**src/rtl/instr_fetch_unit.sv**
```systemverilog
// Fetch stage of the multicycle CPU: owns the PC, reads instruction words over req/ack, strobes IR.
// Optional macro FETCH_TIMEOUT_EN bounds the wait for IAck and raises a sticky FetchErr.
module instr_fetch_unit #(
  parameter logic [31:0] RESET_PC = 32'h0000_0000,
  parameter logic [5:0]  HALT_OP  = 6'b111111
`ifdef FETCH_TIMEOUT_EN
  , parameter int unsigned TIMEOUT_CYCLES = 16
`endif
) (
  input  logic        CLK,
  input  logic        Reset,
  input  logic        PCWre,
  input  logic [1:0]  PCSrc,
  input  logic [31:0] ExtImm,
  input  logic [31:0] ReadData1,
  input  logic [25:0] JumpAddr,
  output logic [31:0] IAddr,
  output logic        IReq,
  input  logic        IAck,
  input  logic [31:0] IRData,
  output logic [31:0] IDataOut,
  output logic        IRWre,
  output logic [31:0] PC,
  output logic [31:0] PC4,
  output logic        Halted,
  output logic        FetchErr
);

  typedef enum logic [1:0] {
    S_FETCH   = 2'd0,
    S_DELIVER = 2'd1,
    S_EXEC    = 2'd2,
    S_HALTED  = 2'd3
  } state_t;

  state_t      state_q;
  logic [31:0] pc_q;
  logic [31:0] pc4_q;
  logic [31:0] idata_q;
  logic [31:0] next_pc_d;
  logic        ireq_q;
  logic        irwre_q;
  logic        halted_q;
  logic        fetch_err_q;
  logic        xfer_s;

`ifdef FETCH_TIMEOUT_EN
  localparam int TMO_W = $clog2(TIMEOUT_CYCLES + 1);
  localparam logic [TMO_W-1:0] TMO_LAST = TMO_W'(TIMEOUT_CYCLES - 1);
  logic [TMO_W-1:0] tmo_q;
`endif

  // A transfer needs our own registered request, so acks seen while idle are ignored.
  assign xfer_s = (state_q == S_FETCH) && ireq_q && IAck;

  // Next-PC selection; all arithmetic wraps silently at 32 bits.
  always_comb begin
    next_pc_d = pc4_q;
    case (PCSrc)
      2'b00:   next_pc_d = pc4_q;
      2'b01:   next_pc_d = pc4_q + (ExtImm << 2);
      2'b10:   next_pc_d = ReadData1 & 32'hFFFF_FFFC;
      2'b11:   next_pc_d = {pc4_q[31:28], JumpAddr, 2'b00};
      default: next_pc_d = pc4_q;
    endcase
  end

  // Fetch state machine with registered handshake and status outputs.
  always_ff @(posedge CLK or negedge Reset) begin
    if (!Reset) begin
      state_q     <= S_FETCH;
      pc_q        <= RESET_PC;
      pc4_q       <= RESET_PC + 32'd4;
      idata_q     <= 32'd0;
      ireq_q      <= 1'b0;
      irwre_q     <= 1'b0;
      halted_q    <= 1'b0;
      fetch_err_q <= 1'b0;
`ifdef FETCH_TIMEOUT_EN
      tmo_q       <= '0;
`endif
    end else begin
      irwre_q <= 1'b0;
      case (state_q)
        S_FETCH: begin
          if (xfer_s) begin
            idata_q <= IRData;
            ireq_q  <= 1'b0;
            irwre_q <= 1'b1;
            state_q <= S_DELIVER;
`ifdef FETCH_TIMEOUT_EN
          end else if (tmo_q == TMO_LAST) begin
            fetch_err_q <= 1'b1;
            ireq_q      <= 1'b0;
            halted_q    <= 1'b1;
            state_q     <= S_HALTED;
          end else begin
            ireq_q <= 1'b1;
            tmo_q  <= tmo_q + TMO_W'(1);
          end
`else
          end else begin
            ireq_q <= 1'b1;
          end
`endif
        end
        S_DELIVER: begin
          if (idata_q[31:26] == HALT_OP) begin
            halted_q <= 1'b1;
            state_q  <= S_HALTED;
          end else begin
            state_q <= S_EXEC;
          end
        end
        S_EXEC: begin
          if (PCWre) begin
            pc_q    <= next_pc_d;
            pc4_q   <= next_pc_d + 32'd4;
            ireq_q  <= 1'b1;
            state_q <= S_FETCH;
`ifdef FETCH_TIMEOUT_EN
            tmo_q   <= '0;
`endif
          end else begin
            ireq_q <= 1'b0;
          end
        end
        S_HALTED: begin
          halted_q <= 1'b1;
          ireq_q   <= 1'b0;
        end
        default: begin
          ireq_q   <= 1'b0;
          halted_q <= 1'b1;
          state_q  <= S_HALTED;
        end
      endcase
    end
  end

  assign IAddr    = pc_q;
  assign IReq     = ireq_q;
  assign IDataOut = idata_q;
  assign IRWre    = irwre_q;
  assign PC       = pc_q;
  assign PC4      = pc4_q;
  assign Halted   = halted_q;
  assign FetchErr = fetch_err_q;

endmodule

```
**config.mk**
```make
export PLATFORM = ihp-sg13g2
export DESIGN_NAME = instr_fetch_unit
export DESIGN_NICKNAME = d
export VERILOG_FILES = /design/src/rtl/instr_fetch_unit.sv
export SDC_FILE = /design/constraint.sdc
export NUM_CORES = 1
export LEC_CHECK = 0
export BUFFER_PORTS_ARGS = -buffer_cell sg13g2_buf_2
export CAP_MARGIN = 20
export CELL_PAD_IN_SITES_DETAIL_PLACEMENT = 0
export CELL_PAD_IN_SITES_GLOBAL_PLACEMENT = 1
export CORE_MARGIN = 18
export CORE_UTILIZATION = 44
export DETAILED_ROUTE_END_ITERATION = 6
export GPL_ROUTABILITY_DRIVEN = 0
export PLACE_DENSITY_LB_ADDON = 0.15
export RECOVER_POWER = 25
export REMOVE_ABC_BUFFERS = 1
export SLEW_MARGIN = 20
export SYNTH_ARGS = -nofsm -noshare
export SYNTH_HDL_FRONTEND = slang
export SYNTH_SLANG_ARGS = --single-unit
export TNS_END_PERCENT = 50
```
**constraint.sdc**
```tcl
create_clock -name CLK -period 4.13 [get_ports CLK]
set_input_delay 0.2065 -clock CLK [delete_from_list [all_inputs] [get_ports CLK]]
set_output_delay 0.2065 -clock CLK [all_outputs]
set_load 0.05 [all_outputs]
```
==> results of run 1 <==
==> report_power, final <==
group          switching [mW]  internal, mW
logic                    1.89         0.916
clock network           0.314         0.590
registers               0.243          1.92
==> worst max-delay path, delay by kind of cell, from the launching register on <==
| family | cells | cell delay [ns] |
|---|---|---|
| simple gates | 9 | 2.34 |
| compound gates | 3 | 0.53 |
| mux | 1 | 0.25 |
| flops | 1 | 0.21 |
| xor+xnor | 1 | 0.19 |
| buf+inv | 1 | 0.14 |
==> state kept, by name, summed over array words and instances (netlist names) <==
name	flops
Halted	1
IAddr	32
IDataOut	32
IRWre	1
IReq	1
PC4	30
state_q	2
==> cells by family (layout without fill, tap and decap cells) <==
family                    count (synthesis)  in the layout  synth area share (%)
xor gates and xnor gates                 61             61                 6.567
AOI/OAI and AO/OA                       197            197                 14.88
muxes                                    58             58                 8.841
and+or+nand+nor                         366            366                 24.58
buffers and inverters                   173            406                 9.110
other                                     1              1               0.05382
DFF                                      99             99                 35.97
==> layer usage <==
layer	wire length [um]	up-vias	global-route usage (%)
Metal1	-	3783	-
Metal2	17130	3339	23.91
Metal3	16610	146	17.34
Metal4	790	0	0.07966
Metal5	0	-	0
==> path summary, 6_finish.rpt <==
check | from | to | slack [ns] | cells past startpoint
max in group asynchronous | Reset | IDataOut[17] | 2.94 | 5
min | IRData[17] | IDataOut[17] | 0.09 | 2
max | PC4[4] | PC4[31] | 0.33 | 15
min in group asynchronous | Reset | IAddr[6] | 0.27 | 1
max reg2reg | PC4[4] | PC4[31] | 0.33 | 15
min reg2reg | IAddr[16] | IAddr[16] | 0.29 | 2
==> final cells by class <==
cell class	instances	share of cell area, %
tie cells	1	0.04499
repair buffers	332	17.45
clock inverters	13	0.4387
inverters	44	1.485
clock buffers	17	4.646
multi-input cells	682	45.87
flip-flops and latches	99	30.07
==> cell usage after synthesis <==
library cell	number	area share, %
buf_1	117	6.3
nand2_1	116	6.2
o21ai_1	100	6.7
dfrbpq_1	99	36
nor2_1	59	3.2
mux2_1	51	6.9
xnor2_1	45	4.8
inv_1	44	1.8
a21oi_1	35	2.4
nand3_1	33	2.2
and2_1	24	1.6
a22oi_1	23	1.9
nor3_1	21	1.4
a221oi_1	20	2.2
nand3b_1	20	1.9
a21o_1	19	1.8
or2_1	18	1.2
nand4_1	17	1.4
xor2_1	16	1.7
nand2b_1	11	0.74
and3_1	10	0.94
or4_1	10	1.1
buf_2	8	0.54
nor4_1	8	0.65
mux4_1	7	2.0
nor2b_1	5	0.34
nor4_2	5	0.81
or3_1	5	0.47
and4_1	4	0.43
buf_4	3	0.32
buf_8	1	0.17
tielo	1	0.054
==> qor.csv, run 1 <==
metric;value;unit
worst path cell trace;buf_1 -> a22oi_1 -> o21ai_1 -> a221oi_1 -> xnor2_1 -> mux4_1 -> nand3b_1 -> nor4_2 -> nand4_1 -> nor4_2 -> nand4_1 -> nor4_2 -> nand4_1 -> or4_1 -> nand4_1;
Layout fillers;1781;
RSZ-0062 raised after global routing;false;
DIE HEIGHT;211.1;um
TAP cells;0;
max_cap viols;0;
failing checks;max-fanout violations;
H-tree Lvls;4;
final core utilization;53.09;%
Diodes inserted;0;
FF+latch count, synth;99;
Worst Tran Pin Value;0.7651;ns
final setup margin;0.3308;ns
Post-Syn Area;13480;um2
CTS tree;done;
Routed Antenna Nets;0;
largest net degree at the start of global routing;17;
post-DP HPWL;28380;um
Hold Vio Cnt, Final;0;
Std-Cell Rows;46;
share of post-route cells with drive strength above 1;20.62;%
dpl cells;1158;
synth warn;1;
CP Class;register to register;
CTS Hold Buffers Added;0;
Pleak;979.0;nW
Required @ worst endpoint;4.31;ns
number of global-route vias before repair;7504;
Cells after Synth;955;
post-CTS repair timing setup buffer count;0;
Worst-path clk slew;0.03;ns
Max Slew Vio Count;0;
final period utilization;91.99;%
dpl ws;0.3022;ns
cell area after layout;16130;um2
CTS-repair resized insts;0;
Num CTS Buffers;17;
Clock Skew;0.006900;ns
Data arrival, critical path;3.98;ns
slowest stage delay, CP;0.37;ns
Seq. cell area;4850;um2
most common cell after layout, fill and taps aside;buf_2;
CTS max path bufs;2;
Vias/cell;6.118;
vias;7268;
PD cells;364.0;nW/um2
Crit-path slowest cell;nand4_1;
most frequent CP cell;nand4_1;
Power, Total;5.871;mW
synth unique cells;32;
setup TNS;0;ns
Layout Cells excl Fill;1188;
starting density of the core;44.39;%
root cell of the clock tree;buf_8;
iteration count of the initial detailed-routing pass;4;
DR iter-0 viols;383;
antenna violations before repair;0;
max-fanout violation count;1;
Setup violations, final;0;
routed wire length;34520;um
# clock sinks;99;
# IOs;260;
Total GRT Usage;10.16;%
sequential area share after synthesis;35.97;%
worst min-delay path class;input port to register;
grt ovf;0;
hold slack;0.09334;ns
CP max FO;7;
syn avg cell area;14.12;um2
placed instance area;15370;um2
capturing element type of the critical path;register;
Max IR drop VDD;0.004310;V
DRC;0;
area delta synth->final;19.62;%
core box area;30380;um2
drt wl/cell;29.06;um
Die X;211.1;um
first-pass GRT wire length;51840;um
slew margin rel.;69.49;%
IO buf count;254;
Worst-Skew Late Latency;0.30;ns
area of the multi-input gates;7399;um2
crit path time final;3.799;ns
most frequent cells in the layout;223 x buf_2, 116 x nand2_1, 109 x buf_1;
nets;1305;
CP Launch Type;register;
Achievable Freq;0.2632;GHz
die area;44550;um2
run status;complete, but fails checks;
No activity file was read; power rests on OpenSTA's default activity.
==> run 2: changes to the inputs <==
Settings changed: GPL_TIMING_DRIVEN set to 0, PLACE_DENSITY set to 0.88, PLACE_DENSITY_LB_ADDON 0.15 to not set, RECOVER_POWER 25 to not set.
==> qor.csv, run 2 (synthesis gave the netlist of run 1 again) <==
metric;value;unit
worst min-delay path class;input port to register;
DRC;0;
wl on Metal2;19650;um
CP Launch Type;input port;
grt ovf;0;
max-fanout violation count;1;
Setup violations, final;0;
Vias/cell;6.137;
Endpoint, Worst Hold;IDataOut[1];
Routed Antenna Nets;0;
Metal2 GRT Util;27.50;%
Worst R2R Setup Slack;0.82;ns
Metal3 Use GR;17.17;%
Max IR drop VDD;0.004365;V
Data arrival, critical path;3.90;ns
Hold Vio Cnt, Final;0;
Std-Cell Rows;46;
iteration count of the initial detailed-routing pass;4;
r2r startpoint;PC4[3];
failing checks;max-fanout violations;
dpl ws;-1.017;ns
RSZ-0062 raised after global routing;false;
number of global-route vias before repair;7433;
Worst-path clk slew;0.03;ns
antenna violations before repair;0;
capturing element type of the critical path;register;
vias;7414;
Worst Tran Pin Value;0.4619;ns
CP Class;input port to register;
most common cell after layout, fill and taps aside;buf_2;
PD cells;363.5;nW/um2
CP max FO;8;
Num CTS Buffers;17;
Seq. cell area;4850;um2
busiest grt layer;Metal2;
run status;complete, but fails checks;
Achievable Freq;0.2688;GHz
root cell of the clock tree;buf_8;
Metal4 WL;980;um
most frequent cells in the layout;262 x buf_2, 116 x nand2_1, 100 x o21ai_1;
Worst-Skew Late Latency;0.30;ns
H-tree Lvls;4;
Hold Path Depth;2;
core box area;30380;um2
share of post-route cells with drive strength above 1;23.84;%
post-DP HPWL;30280;um
routed wire length;36910;um
CTS max path bufs;2;
slew margin rel.;81.58;%
Total GRT Usage;10.92;%
reg-to-reg critical path endpoint;PC4[31];
area of the multi-input gates;7417;um2
TAP cells;0;
Required @ worst endpoint;4.31;ns
Worst Reg-to-Reg Cells;16;
final period utilization;90.08;%
nets;1325;
Diodes inserted;0;
Clock Skew;0.01017;ns
Layout fillers;1777;
largest net degree at the start of global routing;17;
drt wl/cell;30.55;um
final setup margin;0.4095;ns
WL Metal3;16250;um
CTS tree;done;
Pleak;964.7;nW
# IOs;260;
Metal4 GRT Util;0.2091;%
IO buf count;254;
DR iter-0 viols;428;
die area;44550;um2
Max Slew Vio Count;0;
crit path time final;3.720;ns
max_cap viols;0;
first-pass GRT wire length;55270;um
DIE HEIGHT;211.1;um
# clock sinks;99;
CTS Hold Buffers Added;0;
starting density of the core;44.39;%
Die X;211.1;um
setup TNS;0;ns
area delta synth->final;21.42;%
hold wc startpoint;IRData[1];
## run 2: layer usage
layer / part of all wire [%] / vias up
Metal1: - / 3824
Metal2: 53 / 3437
Metal3: 44 / 151
Metal4: 2.7 / 2
Metal5: 0.049 / -
## run 2: where the power goes
group          internal [mW]  switching, mW
Combinational          0.952           1.94
Clock                  0.590          0.319
Sequential              1.92          0.229
## run 2: what timing repair did
action | in CTS | in global routing
setup buffers | 5 | 2
endpoints found under the setup margin | 10 | 9
pin swaps | 3 | 1
resized for setup | 4 | 4
## run 2: final cells by class
class                      count  area share [%]
inverter                      44           1.474
clock buffer                  17           4.577
sequential                    99           29.62
clock inverter                13          0.4322
multi-input combinational    682           45.30
timing repair buffer         352           18.55
tie                            1         0.04433
## run 2: worst max-delay path, cell delays in order
cell	delay, ns
buf_2	0.07
buf_1	0.14
buf_1	0.17
buf_2	0.18
inv_2	0.11
buf_2	0.19
buf_2	0.19
nor2_1	0.14
buf_2	0.19
a22oi_1	0.12
o21ai_1	0.17
nor3_2	0.18
nand3b_1	0.22
nor4_2	0.12
buf_2	0.12
nand4_1	0.10
buf_2	0.11
nor4_2	0.18
nand4_1	0.15
buf_2	0.12
nor4_2	0.18
nand4_1	0.16
buf_4	0.13
or4_1	0.19
nand4_1	0.05
## run 2: how the worst max path moves through the flow
stage / from / to / slack, ns / depth (start not counted)
CTS: PCSrc[1] / PC4[29] / 0.02 / 21
floorplan: PCSrc[0] / PC4[31] / 0.84 / 14
finish: PCSrc[1] / PC4[31] / 0.41 / 25
global route: PCSrc[0] / PC4[31] / 0.05 / 24
detailed placement: PCSrc[1] / PC4[31] / -1.02 / 21
global placement: PCSrc[1] / PC4[31] / -1.05 / 15
## run 2: metrics by stage
step           hold WS [ns]  total power [mW]  utilization (%)  instances  instance area (um2)
3_5_place_dp         0.2813             5.047            50.89       1171                15460
2_1_floorplan        0.3035             4.177                -        826                12500
5_1_grt             0.04086             6.236            53.89       1208                16370
4_1_cts             0.06327             5.967            53.80       1206                16340
3_3_place_gp         0.2766             4.994            48.72       1080                14800
6_report            0.09157             5.951            53.89       1208                16370
==> run 3: changes to the inputs <==
Settings changed: CORE_ASPECT_RATIO set to 1.5.
==> qor.csv, run 3 (synthesis gave the netlist of run 1 again) <==
metric;value;unit
run status;complete, but fails checks;
failing checks;max-fanout violations;
DRC;0;
die area;44810;um2
Required @ worst endpoint;4.30;ns
Worst-path clk slew;0.03;ns
CP Class;input port to register;
area of the multi-input gates;7406;um2
RSZ-0062 raised after global routing;false;
CTS Hold Buffers Added;0;
CP max FO;8;
grt ovf;0;
# IOs;260;
Max IR drop VDD;0.004126;V
starting density of the core;44.68;%
hold slack;0.09102;ns
worst min-delay path class;input port to register;
Worst Tran Pin Value;0.4428;ns
Num CTS Buffers;17;
Diodes inserted;0;
TAP cells;0;
PD cells;365.8;nW/um2
routed wire length;37560;um
DR iter-0 viols;493;
Die X;178.9;um
Total GRT Usage;11.00;%
most frequent cells in the layout;257 x buf_2, 116 x nand2_1, 100 x o21ai_1;
Worst-Skew Late Latency;0.31;ns
antenna violations before repair;0;
Pleak;962.5;nW
max-fanout violation count;1;
DIE HEIGHT;250.4;um
root cell of the clock tree;buf_8;
Vias/cell;6.254;
H-tree Lvls;4;
Std-Cell Rows;56;
nets;1321;
share of post-route cells with drive strength above 1;23.34;%
largest net degree at the start of global routing;17;
Setup violations, final;0;
most common cell after layout, fill and taps aside;buf_2;
post-DP HPWL;30200;um
# clock sinks;99;
CP Launch Type;input port;
CTS max path bufs;2;
IO buf count;254;
Seq. cell area;4850;um2
Layout fillers;1741;
Power, Total;5.971;mW
CTS tree;done;
Max Slew Vio Count;0;
crit path time final;3.787;ns
number of global-route vias before repair;7479;
slew margin rel.;82.34;%
Data arrival, critical path;3.96;ns
max_cap viols;0;
area delta synth->final;21.04;%
Hold Vio Cnt, Final;0;
Clock Skew;0.02083;ns
vias;7530;
iteration count of the initial detailed-routing pass;5;
capturing element type of the critical path;register;
drt wl/cell;31.20;um
core box area;30180;um2
first-pass GRT wire length;54980;um
Achievable Freq;0.2641;GHz
Routed Antenna Nets;0;
final period utilization;91.69;%
[run 3: cell types whose count changed in the layout (fill, tap and decap cells not counted)]
cell    previous run  this run
buf_1             89        90
buf_2            262       257
inv_1             56        57
inv_2              1         0
nor4_1             7         8
nor4_2             6         5
[run 3: area by class of cell]
| class | count | area share, % |
|---|---|---|
| Clock inverter | 13 | 0.4335 |
| Sequential cell | 99 | 29.71 |
| Clock buffer | 17 | 4.591 |
| Multi-Input combinational cell | 682 | 45.38 |
| Timing Repair Buffer | 348 | 18.37 |
| Inverter | 44 | 1.467 |
| Tie cell | 1 | 0.04446 |
[run 3: routing by layer]
metal   vias to the layer above  global-route usage, %  wire [um]
Metal3                      195                  16.43      16210
Metal1                     3824                      -          -
Metal2                     3509                  28.25      19840
Metal5                        -                      0         34
Metal4                        2                 0.5358       1478
[run 3: power by group]
| group | switching, mW | internal (mW) | total, mW |
|---|---|---|---|
| clock | 0.335 | 0.590 | 0.926 |
| sequential | 0.225 | 1.92 | 2.14 |
| combinational | 1.95 | 0.951 | 2.90 |
| total | 2.51 | 3.46 | 5.97 |
[run 3: final timing paths]
kind / cells past startpoint / end / slack, ns / from
min reg2reg: 2 / IAddr[16] / 0.29 / IAddr[16]
max in group asynchronous: 5 / PC4[24] / 3.10 / Reset
min: 2 / IDataOut[29] / 0.09 / IRData[29]
max reg2reg: 15 / PC4[29] / 0.60 / PC4[4]
min in group asynchronous: 3 / IRWre / 0.45 / Reset
max: 19 / PC4[29] / 0.34 / PCSrc[1]
[run 3: per-stage QoR]
stage	std cells	util [%]	setup slack, ns	TNS (ns)	area, um2
2_1_floorplan	826	-	0.8356	0	12500
3_3_place_gp	1080	49.04	-1.159	-9.451	14800
3_5_place_dp	1169	51.18	-0.5757	-2.336	15450
4_1_cts	1203	54.01	0.07895	0	16300
5_1_grt	1204	54.09	0.02641	0	16320
6_report	1204	54.09	0.3433	0	16320
[run 3: worst max-delay path, cell delays in order]
cell and delay (ns):
buf_2 0.08, buf_1 0.18, buf_2 0.21, inv_1 0.06
buf_1 0.21, buf_1 0.23, nand2_1 0.07, buf_1 0.25
o21ai_1 0.23, nor3_2 0.19, nand3b_1 0.24, nor4_2 0.28
nor2b_1 0.26, nand3_1 0.18, or4_1 0.25, or4_1 0.26
nor4_1 0.29, a21oi_1 0.13, o21ai_1 0.13
[run 3: timing repair]
item | in CTS | in global routing
pin swaps | 2 | 1
resized for setup | 0 | 2
setup buffers | 4 | 1
endpoints found under the setup margin | 3 | 4
